$ cat config.mk
export PLATFORM = ihp-sg13g2
export DESIGN_NAME = sram_arbiter_flat
export DESIGN_NICKNAME = d
export VERILOG_FILES = /design/src/rtl/sram_arbiter_if.sv /design/src/rtl/sram_arbiter.sv /design/src/flat_wrapper.sv
export SDC_FILE = /design/constraint.sdc
export NUM_CORES = 1
export LEC_CHECK = 0
export ABC_CLOCK_PERIOD_IN_PS = 1200
export BUFFER_PORTS_ARGS = -buffer_cell sg13g2_buf_2
export CAP_MARGIN = 10
export CORE_AREA = 20 20 83 86
export DETAILED_ROUTE_END_ITERATION = 8
export DIE_AREA = 0 0 103 106
export GPL_TIMING_DRIVEN = 1
export PLACE_DENSITY = 0.67
export SYNTH_ARGS = -nofsm -noshare
export SYNTH_HDL_FRONTEND = slang
export SYNTH_SLANG_ARGS = --single-unit
$ cat constraint.sdc
create_clock -name clk -period 1.2 [get_ports clk]
set_input_delay 0.24 -clock clk [delete_from_list [all_inputs] [get_ports clk]]
set_output_delay 0.24 -clock clk [all_outputs]
set_load 0.005 [all_outputs]
$ cat src/rtl/sram_arbiter_if.sv
// -----------------------------------------------------------------------------
// sram_arbiter_if
// Bundles the two requester ports (A and B) and the single sram_core port that
// the arbiter shares between them.
//   slave  : arbiter side  - takes requests, returns grants/read data,
//                            drives the SRAM port, reports init_done
//   master : environment side - drives requests and mem_rdata
// Signals per requester x in {a, b}:
//   x_req, x_we, x_addr, x_wdata : request (held stable until x_gnt)
//   x_gnt                        : request accepted this cycle
//   x_rvalid, x_rdata            : read result, one cycle after a read grant
// SRAM port: mem_we, mem_addr, mem_wdata (to core), mem_rdata (from core)
// -----------------------------------------------------------------------------
interface sram_arbiter_if #(
    parameter int ADDR_W = 4,
    parameter int DATA_W = 8
);
    logic              a_req;
    logic              a_we;
    logic [ADDR_W-1:0] a_addr;
    logic [DATA_W-1:0] a_wdata;
    logic              a_gnt;
    logic              a_rvalid;
    logic [DATA_W-1:0] a_rdata;

    logic              b_req;
    logic              b_we;
    logic [ADDR_W-1:0] b_addr;
    logic [DATA_W-1:0] b_wdata;
    logic              b_gnt;
    logic              b_rvalid;
    logic [DATA_W-1:0] b_rdata;

    logic              mem_we;
    logic [ADDR_W-1:0] mem_addr;
    logic [DATA_W-1:0] mem_wdata;
    logic [DATA_W-1:0] mem_rdata;

    logic              init_done;

    modport slave (
        input  a_req, a_we, a_addr, a_wdata,
        output a_gnt, a_rvalid, a_rdata,
        input  b_req, b_we, b_addr, b_wdata,
        output b_gnt, b_rvalid, b_rdata,
        output mem_we, mem_addr, mem_wdata,
        input  mem_rdata,
        output init_done
    );

    modport master (
        output a_req, a_we, a_addr, a_wdata,
        input  a_gnt, a_rvalid, a_rdata,
        output b_req, b_we, b_addr, b_wdata,
        input  b_gnt, b_rvalid, b_rdata,
        input  mem_we, mem_addr, mem_wdata,
        output mem_rdata,
        input  init_done
    );
endinterface

$ cat src/rtl/sram_arbiter.sv
// -----------------------------------------------------------------------------
// sram_arbiter
// Front end for a single-port sram_core (write enable, registered read,
// 1-cycle read latency). After reset it sweeps every address writing INIT_VAL,
// then shares the port between requesters A and B with round-robin priority
// and steers each read result back to whoever issued the read.
// Ports:
//   clk  : clock, all state on the rising edge
//   rst  : synchronous reset, active high
//   bus  : sram_arbiter_if.slave (requester A/B handshakes, SRAM port,
//          init_done)
// -----------------------------------------------------------------------------
module sram_arbiter #(
    parameter int                 ADDR_W   = 4,
    parameter int                 DATA_W   = 8,
    parameter logic [DATA_W-1:0]  INIT_VAL = '0
) (
    input  logic           clk,
    input  logic           rst,
    sram_arbiter_if.slave  bus
);
    typedef enum logic {INIT, RUN} state_t;

    localparam logic [ADDR_W-1:0] LAST_ADDR = {ADDR_W{1'b1}};

    state_t            state, state_nxt;
    logic [ADDR_W-1:0] init_cnt, init_cnt_nxt;
    logic              rr_b, rr_b_nxt;      // 1: B wins the next contention
    logic              a_gnt, b_gnt;
    logic              a_rvalid_q, b_rvalid_q;
    logic              mem_we;
    logic [ADDR_W-1:0] mem_addr;
    logic [DATA_W-1:0] mem_wdata;

    // NOTE: state registers use non-blocking assignments so every flop samples
    // the pre-edge values, independent of statement order.
    always_ff @(posedge clk) begin
        if (rst) begin
            state      <= INIT;
            init_cnt   <= '0;
            rr_b       <= 1'b0;
            a_rvalid_q <= 1'b0;
            b_rvalid_q <= 1'b0;
        end else begin
            state      <= state_nxt;
            init_cnt   <= init_cnt_nxt;
            rr_b       <= rr_b_nxt;
            // Read data appears on mem_rdata one cycle after the grant, so the
            // valid flag is the grant delayed by one register.
            a_rvalid_q <= a_gnt & ~bus.a_we;
            b_rvalid_q <= b_gnt & ~bus.b_we;
        end
    end

    // NOTE: every signal driven here gets a default first, so no path can
    // leave one unassigned and infer a latch.
    always_comb begin
        state_nxt    = state;
        init_cnt_nxt = init_cnt;
        rr_b_nxt     = rr_b;
        a_gnt        = 1'b0;
        b_gnt        = 1'b0;
        mem_we       = 1'b0;
        mem_addr     = '0;
        mem_wdata    = '0;

        unique case (state)
            INIT: begin
                // Requests are simply not granted here; requesters keep
                // holding them until the sweep finishes.
                mem_we       = ~rst;
                mem_addr     = init_cnt;
                mem_wdata    = INIT_VAL;
                init_cnt_nxt = init_cnt + ADDR_W'(1);
                if (init_cnt == LAST_ADDR) begin
                    state_nxt = RUN;
                end
            end
            RUN: begin
                if (!rst) begin
                    // A lone requester always wins; on contention the pointer
                    // decides.
                    a_gnt = bus.a_req & (~bus.b_req | ~rr_b);
                    b_gnt = bus.b_req & (~bus.a_req |  rr_b);
                    if (a_gnt) begin
                        mem_we    = bus.a_we;
                        mem_addr  = bus.a_addr;
                        mem_wdata = bus.a_wdata;
                        rr_b_nxt  = 1'b1;
                    end else if (b_gnt) begin
                        mem_we    = bus.b_we;
                        mem_addr  = bus.b_addr;
                        mem_wdata = bus.b_wdata;
                        rr_b_nxt  = 1'b0;
                    end
                end
            end
            default: state_nxt = INIT;
        endcase
    end

    assign bus.a_gnt     = a_gnt;
    assign bus.b_gnt     = b_gnt;
    assign bus.a_rvalid  = a_rvalid_q;
    assign bus.b_rvalid  = b_rvalid_q;
    // Only one read can be in flight per cycle, so both requesters can see the
    // raw SRAM output; rvalid tells each whether it is theirs.
    assign bus.a_rdata   = bus.mem_rdata;
    assign bus.b_rdata   = bus.mem_rdata;
    assign bus.mem_we    = mem_we;
    assign bus.mem_addr  = mem_addr;
    assign bus.mem_wdata = mem_wdata;
    assign bus.init_done = (state == RUN);
endmodule

$ cat src/flat_wrapper.sv
// flat-port wrapper written by rule: the top's interface ports become plain ports
module sram_arbiter_flat 
#(
    parameter int                 ADDR_W   = 4,
    parameter int                 DATA_W   = 8,
    parameter logic [DATA_W-1:0]  INIT_VAL = '0
)
  (clk, rst, bus_a_req, bus_a_we, bus_a_addr, bus_a_wdata, bus_a_gnt, bus_a_rvalid, bus_a_rdata, bus_b_req, bus_b_we, bus_b_addr, bus_b_wdata, bus_b_gnt, bus_b_rvalid, bus_b_rdata, bus_mem_we, bus_mem_addr, bus_mem_wdata, bus_mem_rdata, bus_init_done);
  sram_arbiter_if #(.ADDR_W(ADDR_W), .DATA_W(DATA_W)) bus_i ();
  input  logic clk;
  input  logic rst;
  input wire logic [$bits(bus_i.a_req)-1:0] bus_a_req;
  input wire logic [$bits(bus_i.a_we)-1:0] bus_a_we;
  input wire logic [$bits(bus_i.a_addr)-1:0] bus_a_addr;
  input wire logic [$bits(bus_i.a_wdata)-1:0] bus_a_wdata;
  output wire logic [$bits(bus_i.a_gnt)-1:0] bus_a_gnt;
  output wire logic [$bits(bus_i.a_rvalid)-1:0] bus_a_rvalid;
  output wire logic [$bits(bus_i.a_rdata)-1:0] bus_a_rdata;
  input wire logic [$bits(bus_i.b_req)-1:0] bus_b_req;
  input wire logic [$bits(bus_i.b_we)-1:0] bus_b_we;
  input wire logic [$bits(bus_i.b_addr)-1:0] bus_b_addr;
  input wire logic [$bits(bus_i.b_wdata)-1:0] bus_b_wdata;
  output wire logic [$bits(bus_i.b_gnt)-1:0] bus_b_gnt;
  output wire logic [$bits(bus_i.b_rvalid)-1:0] bus_b_rvalid;
  output wire logic [$bits(bus_i.b_rdata)-1:0] bus_b_rdata;
  output wire logic [$bits(bus_i.mem_we)-1:0] bus_mem_we;
  output wire logic [$bits(bus_i.mem_addr)-1:0] bus_mem_addr;
  output wire logic [$bits(bus_i.mem_wdata)-1:0] bus_mem_wdata;
  input wire logic [$bits(bus_i.mem_rdata)-1:0] bus_mem_rdata;
  output wire logic [$bits(bus_i.init_done)-1:0] bus_init_done;
  assign bus_i.a_req = bus_a_req;
  assign bus_i.a_we = bus_a_we;
  assign bus_i.a_addr = bus_a_addr;
  assign bus_i.a_wdata = bus_a_wdata;
  assign bus_a_gnt = bus_i.a_gnt;
  assign bus_a_rvalid = bus_i.a_rvalid;
  assign bus_a_rdata = bus_i.a_rdata;
  assign bus_i.b_req = bus_b_req;
  assign bus_i.b_we = bus_b_we;
  assign bus_i.b_addr = bus_b_addr;
  assign bus_i.b_wdata = bus_b_wdata;
  assign bus_b_gnt = bus_i.b_gnt;
  assign bus_b_rvalid = bus_i.b_rvalid;
  assign bus_b_rdata = bus_i.b_rdata;
  assign bus_mem_we = bus_i.mem_we;
  assign bus_mem_addr = bus_i.mem_addr;
  assign bus_mem_wdata = bus_i.mem_wdata;
  assign bus_i.mem_rdata = bus_mem_rdata;
  assign bus_init_done = bus_i.init_done;
  sram_arbiter #(.ADDR_W(ADDR_W), .DATA_W(DATA_W), .INIT_VAL(INIT_VAL)) u_core (.clk(clk), .rst(rst), .bus(bus_i));
endmodule
* Yosys cells after proc, flatten, opt, wreduce, memory -nomap -nowiden *
Index checks and enable logic that the tools add are counted.

word-level totals
  flip-flop bits (word level) = 8
  output and inout port bits = 34
  logic and storage cells = 42
  input port bits = 38

operators by class
  bitwise operators = 13
  mux-type cells = 20
  equal/unequal tests = 1
  reduce and logical (&&, ||, !) cells = 2
  add/subtract/negate cells = 1

operator list
  kind                                         count
  2-to-1 mux 8 bit                             3
  case mux 8 bit (2 select lines)              1
  2-to-1 mux 4 bit                             3
  2-to-1 mux 1 bit                             11
  case mux 4 bit (2 select lines)              1
  NOT 1 bit                                    7
  adder 4 x 1 -> 4 bit, second input constant  1
  AND 1 bit                                    4
  == test 4 bit, second input constant         1
  bitwise OR 1 bit                             2
  case mux 1 bit (2 select lines)              1
  AND reduction 2 bit                          1
  nonzero test 2 bit                           1

* Longest topological paths before layout *
Gate-level depths: netlist (run 1).

  depth in word-level cells = 7
  depth in mapped cells = 5
  depth with buffers taken out = 3

* Least setup slack after synthesis (run 1) *
No wires, ideal clock.

  path type = register to output
  from = reg u_core.state, in the netlist u_core.bus.init_done
  to = out bus_mem_wdata[0]
  cell stages (with the launch flop) = 6
  slack = 0.225 ns
  data arrival time = 0.735 ns
  required time = 0.960 ns
  buffers on the path = 2
  path through = dfrbpq_1 -> nor2b_2 -> buf_8 -> nand3_1 -> buf_4 -> o21ai_1

on the way
  longest elaborated chain between the ends = 2

ends and longest elaborated chain
  what                                 RTL line            text
  from (decl)                          sram_arbiter.sv:26  state_t state, state_nxt;
  from (signal assigned)               sram_arbiter.sv:45  state <= state_nxt;
  NOT 1 bit                            sram_arbiter.sv:67  unique case (state)
  case mux 8 bit (2 select lines) (*)  sram_arbiter.sv:67
  to (decl)                            flat_wrapper.sv:28  output wire logic [$bits(bus_i.mem_wdata)-1:0] bus_mem_wdata;

Every way passes the cells marked *; elsewhere a longest branch is shown, timed or not.

* Worst setup path after layout (run 1) *
  from = reg u_core.state, in the netlist u_core.bus.init_done
  to = out bus_mem_wdata[6]

The elaborated chain is that of the path after synthesis.

==> results of run 1 <==
[stage by stage]
stage	setup slack, ns	utilization [%]
after detailed placement	0.05650	42.21
after CTS	0.004167	43.17
after global placement	0.08049	42.21
after global routing	-0.07457	43.51
final	0.02532	43.51
after floorplan	0.2249	-
[worst paths after layout]
check | end | slack (ns) | cells past startpoint
worst max-delay path | bus_mem_wdata[6] | 0.03 | 5
worst min-delay path | u_core.bus.b_rvalid | 0.19 | 2
worst max register to register | u_core.init_cnt[3] | 0.37 | 4
worst min register to register | u_core.init_cnt[3] | 0.34 | 2
[kinds of logic after synthesis]
group	count (synthesis)
and+or+nand+nor	43
DFF	8
AOI/OAI and AO/OA	14
other	1
buffers and inverters	31
xor gates and xnor gates	3
[worst reg2reg max path, stage by stage (launching register included)]
cell	delay [ns]
dfrbpq_1	0.18
buf_1	0.14
nand2b_1	0.15
or3_1	0.16
a21oi_1	0.07
[cells in the mapped netlist]
cell / n
and2_1: 1
nand3_1: 6
o21ai_1: 9
nand4_1: 17
inv_1: 10
buf_8: 2
buf_2: 1
nor2b_2: 1
buf_4: 1
or3_1: 1
and3_1: 1
nand3b_1: 1
a22oi_1: 1
xor2_1: 3
a21oi_1: 4
nand2b_1: 3
nor2b_1: 2
tiehi: 1
dfrbpq_1: 8
nand2_1: 5
buf_1: 17
nor2_1: 5
[flip-flops by register name, summed over array words and instances (netlist names)]
register	count
u_core.bus.init_done	1
u_core.rr_b	1
u_core.init_cnt	4
u_core.bus.a_rvalid	1
u_core.bus.b_rvalid	1
[report_power, final]
group          internal, uW  switching, uW
clock network          49.5           61.8
registers               369           5.92
logic                  42.4           37.3
total                   461            105
[area by class of cell]
type                       instances  area (um2)  share of cell area [%]
multi-input combinational         60       589.7                   35.91
timing repair buffer              58       520.7                   31.71
sequential                         8       391.9                   23.87
tie                                8       58.06                   3.536
inverter                          10       54.43                   3.315
clock buffer                       3       27.22                   1.657
[repair_timing]
item,in CTS,in global routing
pin swaps,0,1
setup buffers,0,1
hold buffers,0,0
endpoints found under the setup margin,9,13
gates resized for setup,3,3
[metal layers]
layer	up-vias	part of all wire [%]	routed length [um]	GRT usage [%]
Metal1	420	-	-	-
Metal2	376	57	2033	13.06
Metal3	39	39	1377	6.090
Metal4	0	3.8	136	0.2299
Metal5	-	0	0	0
==> out/results.ini, run 1 <==
[critical_path]
cp_max_fo = 8
crit_type = reg2out
critPathCaptureType = output pin
cp.buffers_inverters = 2
slowest_stage = dfrbpq_1
critPathMaxStageDelay_ns = 0.19
cp_cell_sequence = nor2b_2, nand3_1, buf_4, o21ai_1, buf_2
cp.required_ns = 0.96
cp.arrival_ns = 0.93
r2r_start = u_core.bus.init_done
start_kind = flip-flop
startpoint = u_core.bus.init_done
crit_family = simple AND/OR/NAND/NOR gates

[routing]
ant_nets = 0
drt_wl_total_mm = 3.547
drcViolationCount = 0
wl_per_cell_um = 24.13
vias = 835
dr.pass1.iters = 4
vias_per_cell = 5.680
initialDrtViolationCount = 51

[finish]
mostFrequentLayoutCell = buf_2
final_cell_area_mm2 = 0.001642
final_cell_mix = buf_2 (54), nand4_1 (17), inv_1 (10)
diodes = 0
nets = 187
fillers = 252
area_delta_synth_final_pct = 32.70
drive_gt1_share_pct = 38.10
layout.cells.non_filler = 147

[clock_network]
clockBufferDepth = 2
clock_tree.root_cell = buf_2
cts.clk_slew.worst_paths_ns = 0.05
cts_sinks = 8
cts_tree = done
htreeDepth = 1
clock_latency_ns = 0.16
numCtsBuffers = 3

[logic_synthesis]
yosysWarnings = 1
synth-compound-area-share_pct = 10.41
synth.area.mux_share_pct = 0
synthDistinctLibCells = 22
synth_comb_area_leader = simple AND/OR/NAND/NOR gates
seq_area_frac_synth_pct = 31.67
synthTopCellsByArea = dfrbpq_1 (32%), nand4_1 (15%), buf_1 (10%)
synth_top_area_share_pct = 31.67
ys_seq_elements = 8
yosys.area_share.simple_pct = 33.73
avgSynthCellArea_um2 = 12.37
synth_cells = 100
synth_area_leader_cell = dfrbpq_1
synth_xor_area_share_pct = 3.519
syn_area_mm2 = 0.001237

[power_and_ir_drop]
power_uw = 566.0
pwr_density_cell_mw_per_mm2 = 344.7
leakage_uw = 0.1404
ir_drop_uv = 2769

[die]
die_h_um = 106
rows = 16
io_pins = 72
core_mm2 = 0.003774
nWellTaps = 0
die_w_um = 103
die-area_mm2 = 0.01092
start_util_pct = 32.79

[global_route]
grt_max_degree = 9
grt_pass1_wl_mm = 5.270
antenna_found_initial = 0
grt_pass1_vias = 830
gr-total-overflow = 0
grt_use_total_pct = 4.566

[placed_design]
place.gp.congestion = 0.5425
hpwlAfterDp_mm = 3.011
dp.cells = 143
portBuffers = 47
dpl-instance-area_mm2 = 0.001593

[timing]
setup_viol = 0
rsz0062_at_grt = yes
slew_headroom_pct = 93.94
slew_violations = 0
setup_tns_ns = 0
skew_ns = 0.0006977
min_period_over_period_pct = 97.89
hold_viol = 0
drv_fanout = 0
layout_min_cycle_time_ns = 1.175
fin_hold_ws_ns = 0.1931
max_freq_mhz = 851.3
max_slew.worst_pin.slew_ns = 0.1520

[outcome]
outcome = finished, final reports clean

[job]
drv_cap = 0

[min_path]
min-delay-start = bus_b_we
min_path_type = in2reg

Note: power is estimated with default switching activity, not from simulation.
==> inputs of run 2 (changes only) <==
--- a/config.mk
+++ b/config.mk
@@ -12,7 +12,8 @@
 export DETAILED_ROUTE_END_ITERATION = 8
 export DIE_AREA = 0 0 103 106
 export GPL_TIMING_DRIVEN = 1
-export PLACE_DENSITY = 0.67
+export MAX_ROUTING_LAYER = Metal4
+export PLACE_DENSITY = 0.65
 export SYNTH_ARGS = -nofsm -noshare
 export SYNTH_HDL_FRONTEND = slang
 export SYNTH_SLANG_ARGS = --single-unit
==> run 2 against run 1 <==
  * The run now ends with negative setup slack unresolved
  * Maximum frequency is 5.5% lower
  * Final area is 2.5% higher
  * Combinational power is 4.4% higher
  * Count of clock-buffer cells in the layout stayed put
  * Clock power hardly changed
  * Register-to-register slack worse by 0.06 ns
  * Cell count is 2.7% higher
  * Power is 0.25% higher
  * Critical path depth stayed put
==> out/results.ini, run 2 (same netlist as run 1, synthesis figures left out) <==
[finish]
largest_reg_flops = 4  ; unchanged
top_register = u_core.init_cnt  ; unchanged
layout.cells.non_filler = 151  ; was 147
diodes = 0  ; unchanged
mostFrequentLayoutCell = buf_2  ; unchanged
drive_gt1_share_pct = 37.09  ; was 38.10%
final_cell_mix = buf_2 (53), nand4_1 (17), buf_1 (11)  ; was buf_2 (54), nand4_1 (17), inv_1 (10)
nets = 191  ; was 187
area_delta_synth_final_pct = 36.07  ; was 32.70%

[routing]
ant_nets = 0  ; unchanged
vias = 810  ; was 835
initialDrtViolationCount = 46  ; was 51
wl_metal4_um = 54  ; was 136 um
vias_per_cell = 5.364  ; was 5.680
dr_wl_metal3_mm = 1.432  ; was 1.377 mm
wl_per_cell_um = 23.90  ; was 24.13 um
drt_wl_total_mm = 3.609  ; was 3.547 mm
metal2_length_mm = 2.123  ; was 2.033 mm
drcViolationCount = 0  ; unchanged
dr.pass1.iters = 3  ; was 4

[critical_path]
cp_max_fo = 5  ; was 8
crit_type = reg2out  ; unchanged
cp.required_ns = 0.96  ; about the same
start_kind = flip-flop  ; unchanged
cp.arrival_ns = 1.00  ; was 0.93 ns
worst-r2r-setup-slack_ns = 0.31  ; was 0.37 ns
critPathCaptureType = output pin  ; unchanged

[outcome]
outcome = finished, violations left  ; was finished, final reports clean
failed_checks = negative setup slack

[timing]
hold_viol = 0  ; unchanged
max_slew.worst_pin.slew_ns = 0.1562  ; was 0.1520 ns
slew_headroom_pct = 93.77  ; was 93.94%
drv_fanout = 0  ; unchanged
postLayoutSetupSlackWorst_ns = -0.04262  ; was 0.02532 ns
setup_tns_ns = -0.1171  ; was 0 ns
rsz0062_at_grt = yes  ; unchanged
setup_viol = 7  ; was 0
min_period_over_period_pct = 103.6  ; was 97.89%
max_freq_mhz = 804.8  ; was 851.3 MHz
slew_violations = 0  ; unchanged
skew_ns = 0.003012  ; was 0.0006977 ns
layout_min_cycle_time_ns = 1.243  ; was 1.175 ns

[placed_design]
hpwlAfterDp_mm = 3.101  ; was 3.011 mm
dp.cells = 145  ; was 143
portBuffers = 47  ; unchanged
place.gp.congestion = 0.6576  ; was 0.5425

[global_route]
grt_max_degree = 9  ; unchanged
grt_pass1_wl_mm = 5.299  ; was 5.270 mm
antenna_found_initial = 0  ; unchanged
grt_use_total_pct = 6.429  ; was 4.566%
gr-total-overflow = 0  ; unchanged
grt_pass1_vias = 827  ; was 830

[die]
die_h_um = 106  ; unchanged
die_w_um = 103  ; unchanged
die-area_mm2 = 0.01092  ; unchanged
core_mm2 = 0.003774  ; unchanged
start_util_pct = 32.79  ; unchanged
nWellTaps = 0  ; unchanged
io_pins = 72  ; unchanged
rows = 16  ; unchanged

[clock_network]
clock_tree.root_cell = buf_2  ; unchanged
cts_tree = done  ; unchanged
htreeDepth = 1  ; unchanged
clockBufferDepth = 2  ; unchanged
cts_sinks = 8  ; unchanged
cts.clk_slew.worst_paths_ns = 0.05  ; about the same
numCtsBuffers = 3  ; unchanged
clock_latency_ns = 0.16  ; about the same

[power_and_ir_drop]
sw_frac_of_total_pct = 18.31  ; was 18.55%
pwr-share-seq_pct = 66.1  ; was 66.2%
p_sw_uw = 103.9  ; was 105.0 uW
ir_drop_uv = 1767  ; was 2769 uV
internal-power_uw = 463.4  ; was 460.9 uW
pwr_density_cell_mw_per_mm2 = 337.0  ; was 344.7 mW/mm2
combinationalPowerShare_pct = 14.7  ; was 14.1%
p_clk_share_pct = 19.2  ; was 19.7%
leakage_uw = 0.1345  ; was 0.1404 uW

[min_path]
min_path_type = in2reg  ; unchanged

[job]
drv_cap = 0  ; unchanged

-- run 2: changes by cell type in the layout (fill, tap and decap cells not counted), sizes merged --
cell,change
buf,+4
-- run 2: critical path, stage by stage (launching register included) --
cell	delay, ns
dfrbpq_1	0.19
nor2b_2	0.13
nand3_1	0.16
buf_2	0.14
o21ai_1	0.11
buf_2	0.11
-- run 2: per-stage QoR --
stage	setup WS [ns]	instance area (um2)	total power (uW)	utilization, %	hold WS, ns
2_1_floorplan	0.2249	1288	419.2	-	0.2927
3_3_place_gp	0.1175	1624	461.3	43.03	0.3222
3_5_place_dp	0.04835	1624	463.0	43.03	0.3243
4_1_cts	-0.02859	1669	568.4	44.23	0.2001
5_1_grt	-0.1217	1684	595.6	44.62	0.1829
6_report	-0.04262	1684	567.4	44.62	0.2062
-- run 2: per-layer routing --
| layer | global-route usage, % | up-vias | part of all wire (%) |
|---|---|---|---|
| Metal1 | - | 430 | - |
| Metal2 | 12.37 | 354 | 59 |
| Metal3 | 6.583 | 26 | 40 |
| Metal4 | 0.2759 | 0 | 1.5 |
| Metal5 | - | - | 0 |
-- run 2: final timing paths --
kind | from | end | cells after the start
worst max-delay path | u_core.bus.init_done | bus_mem_wdata[0] | 5
worst min-delay path | bus_a_we | u_core.bus.a_rvalid | 2
worst max register to register | u_core.bus.init_done | u_core.bus.b_rvalid | 4
worst min register to register | u_core.init_cnt[3] | u_core.init_cnt[3] | 2
-- run 2: what timing repair did --
action	in CTS	in global routing
resized for setup	2	2
pin swaps	1	3
hold buffers	0	0
setup buffers	2	1
setup endpoints to repair	9	15
-- run 2: final cells by class --
type                            count  area, um2
Fill cell                         259       2090
Timing Repair Buffer               62      557.0
Clock buffer                        3      27.22
Sequential cell                     8      391.9
Inverter                           10      54.43
Multi-Input combinational cell     60      595.1
Tie cell                            8      58.06
-- run 2: power by group through the flow --
stage	clock network [uW]	logic, uW	registers, uW
after floorplan	0	40.3	379
after global placement	0	81.0	380
after detailed placement	0	82.4	381
after CTS	110	82.7	375
after global routing	127	92.7	376
final	109	83.2	375
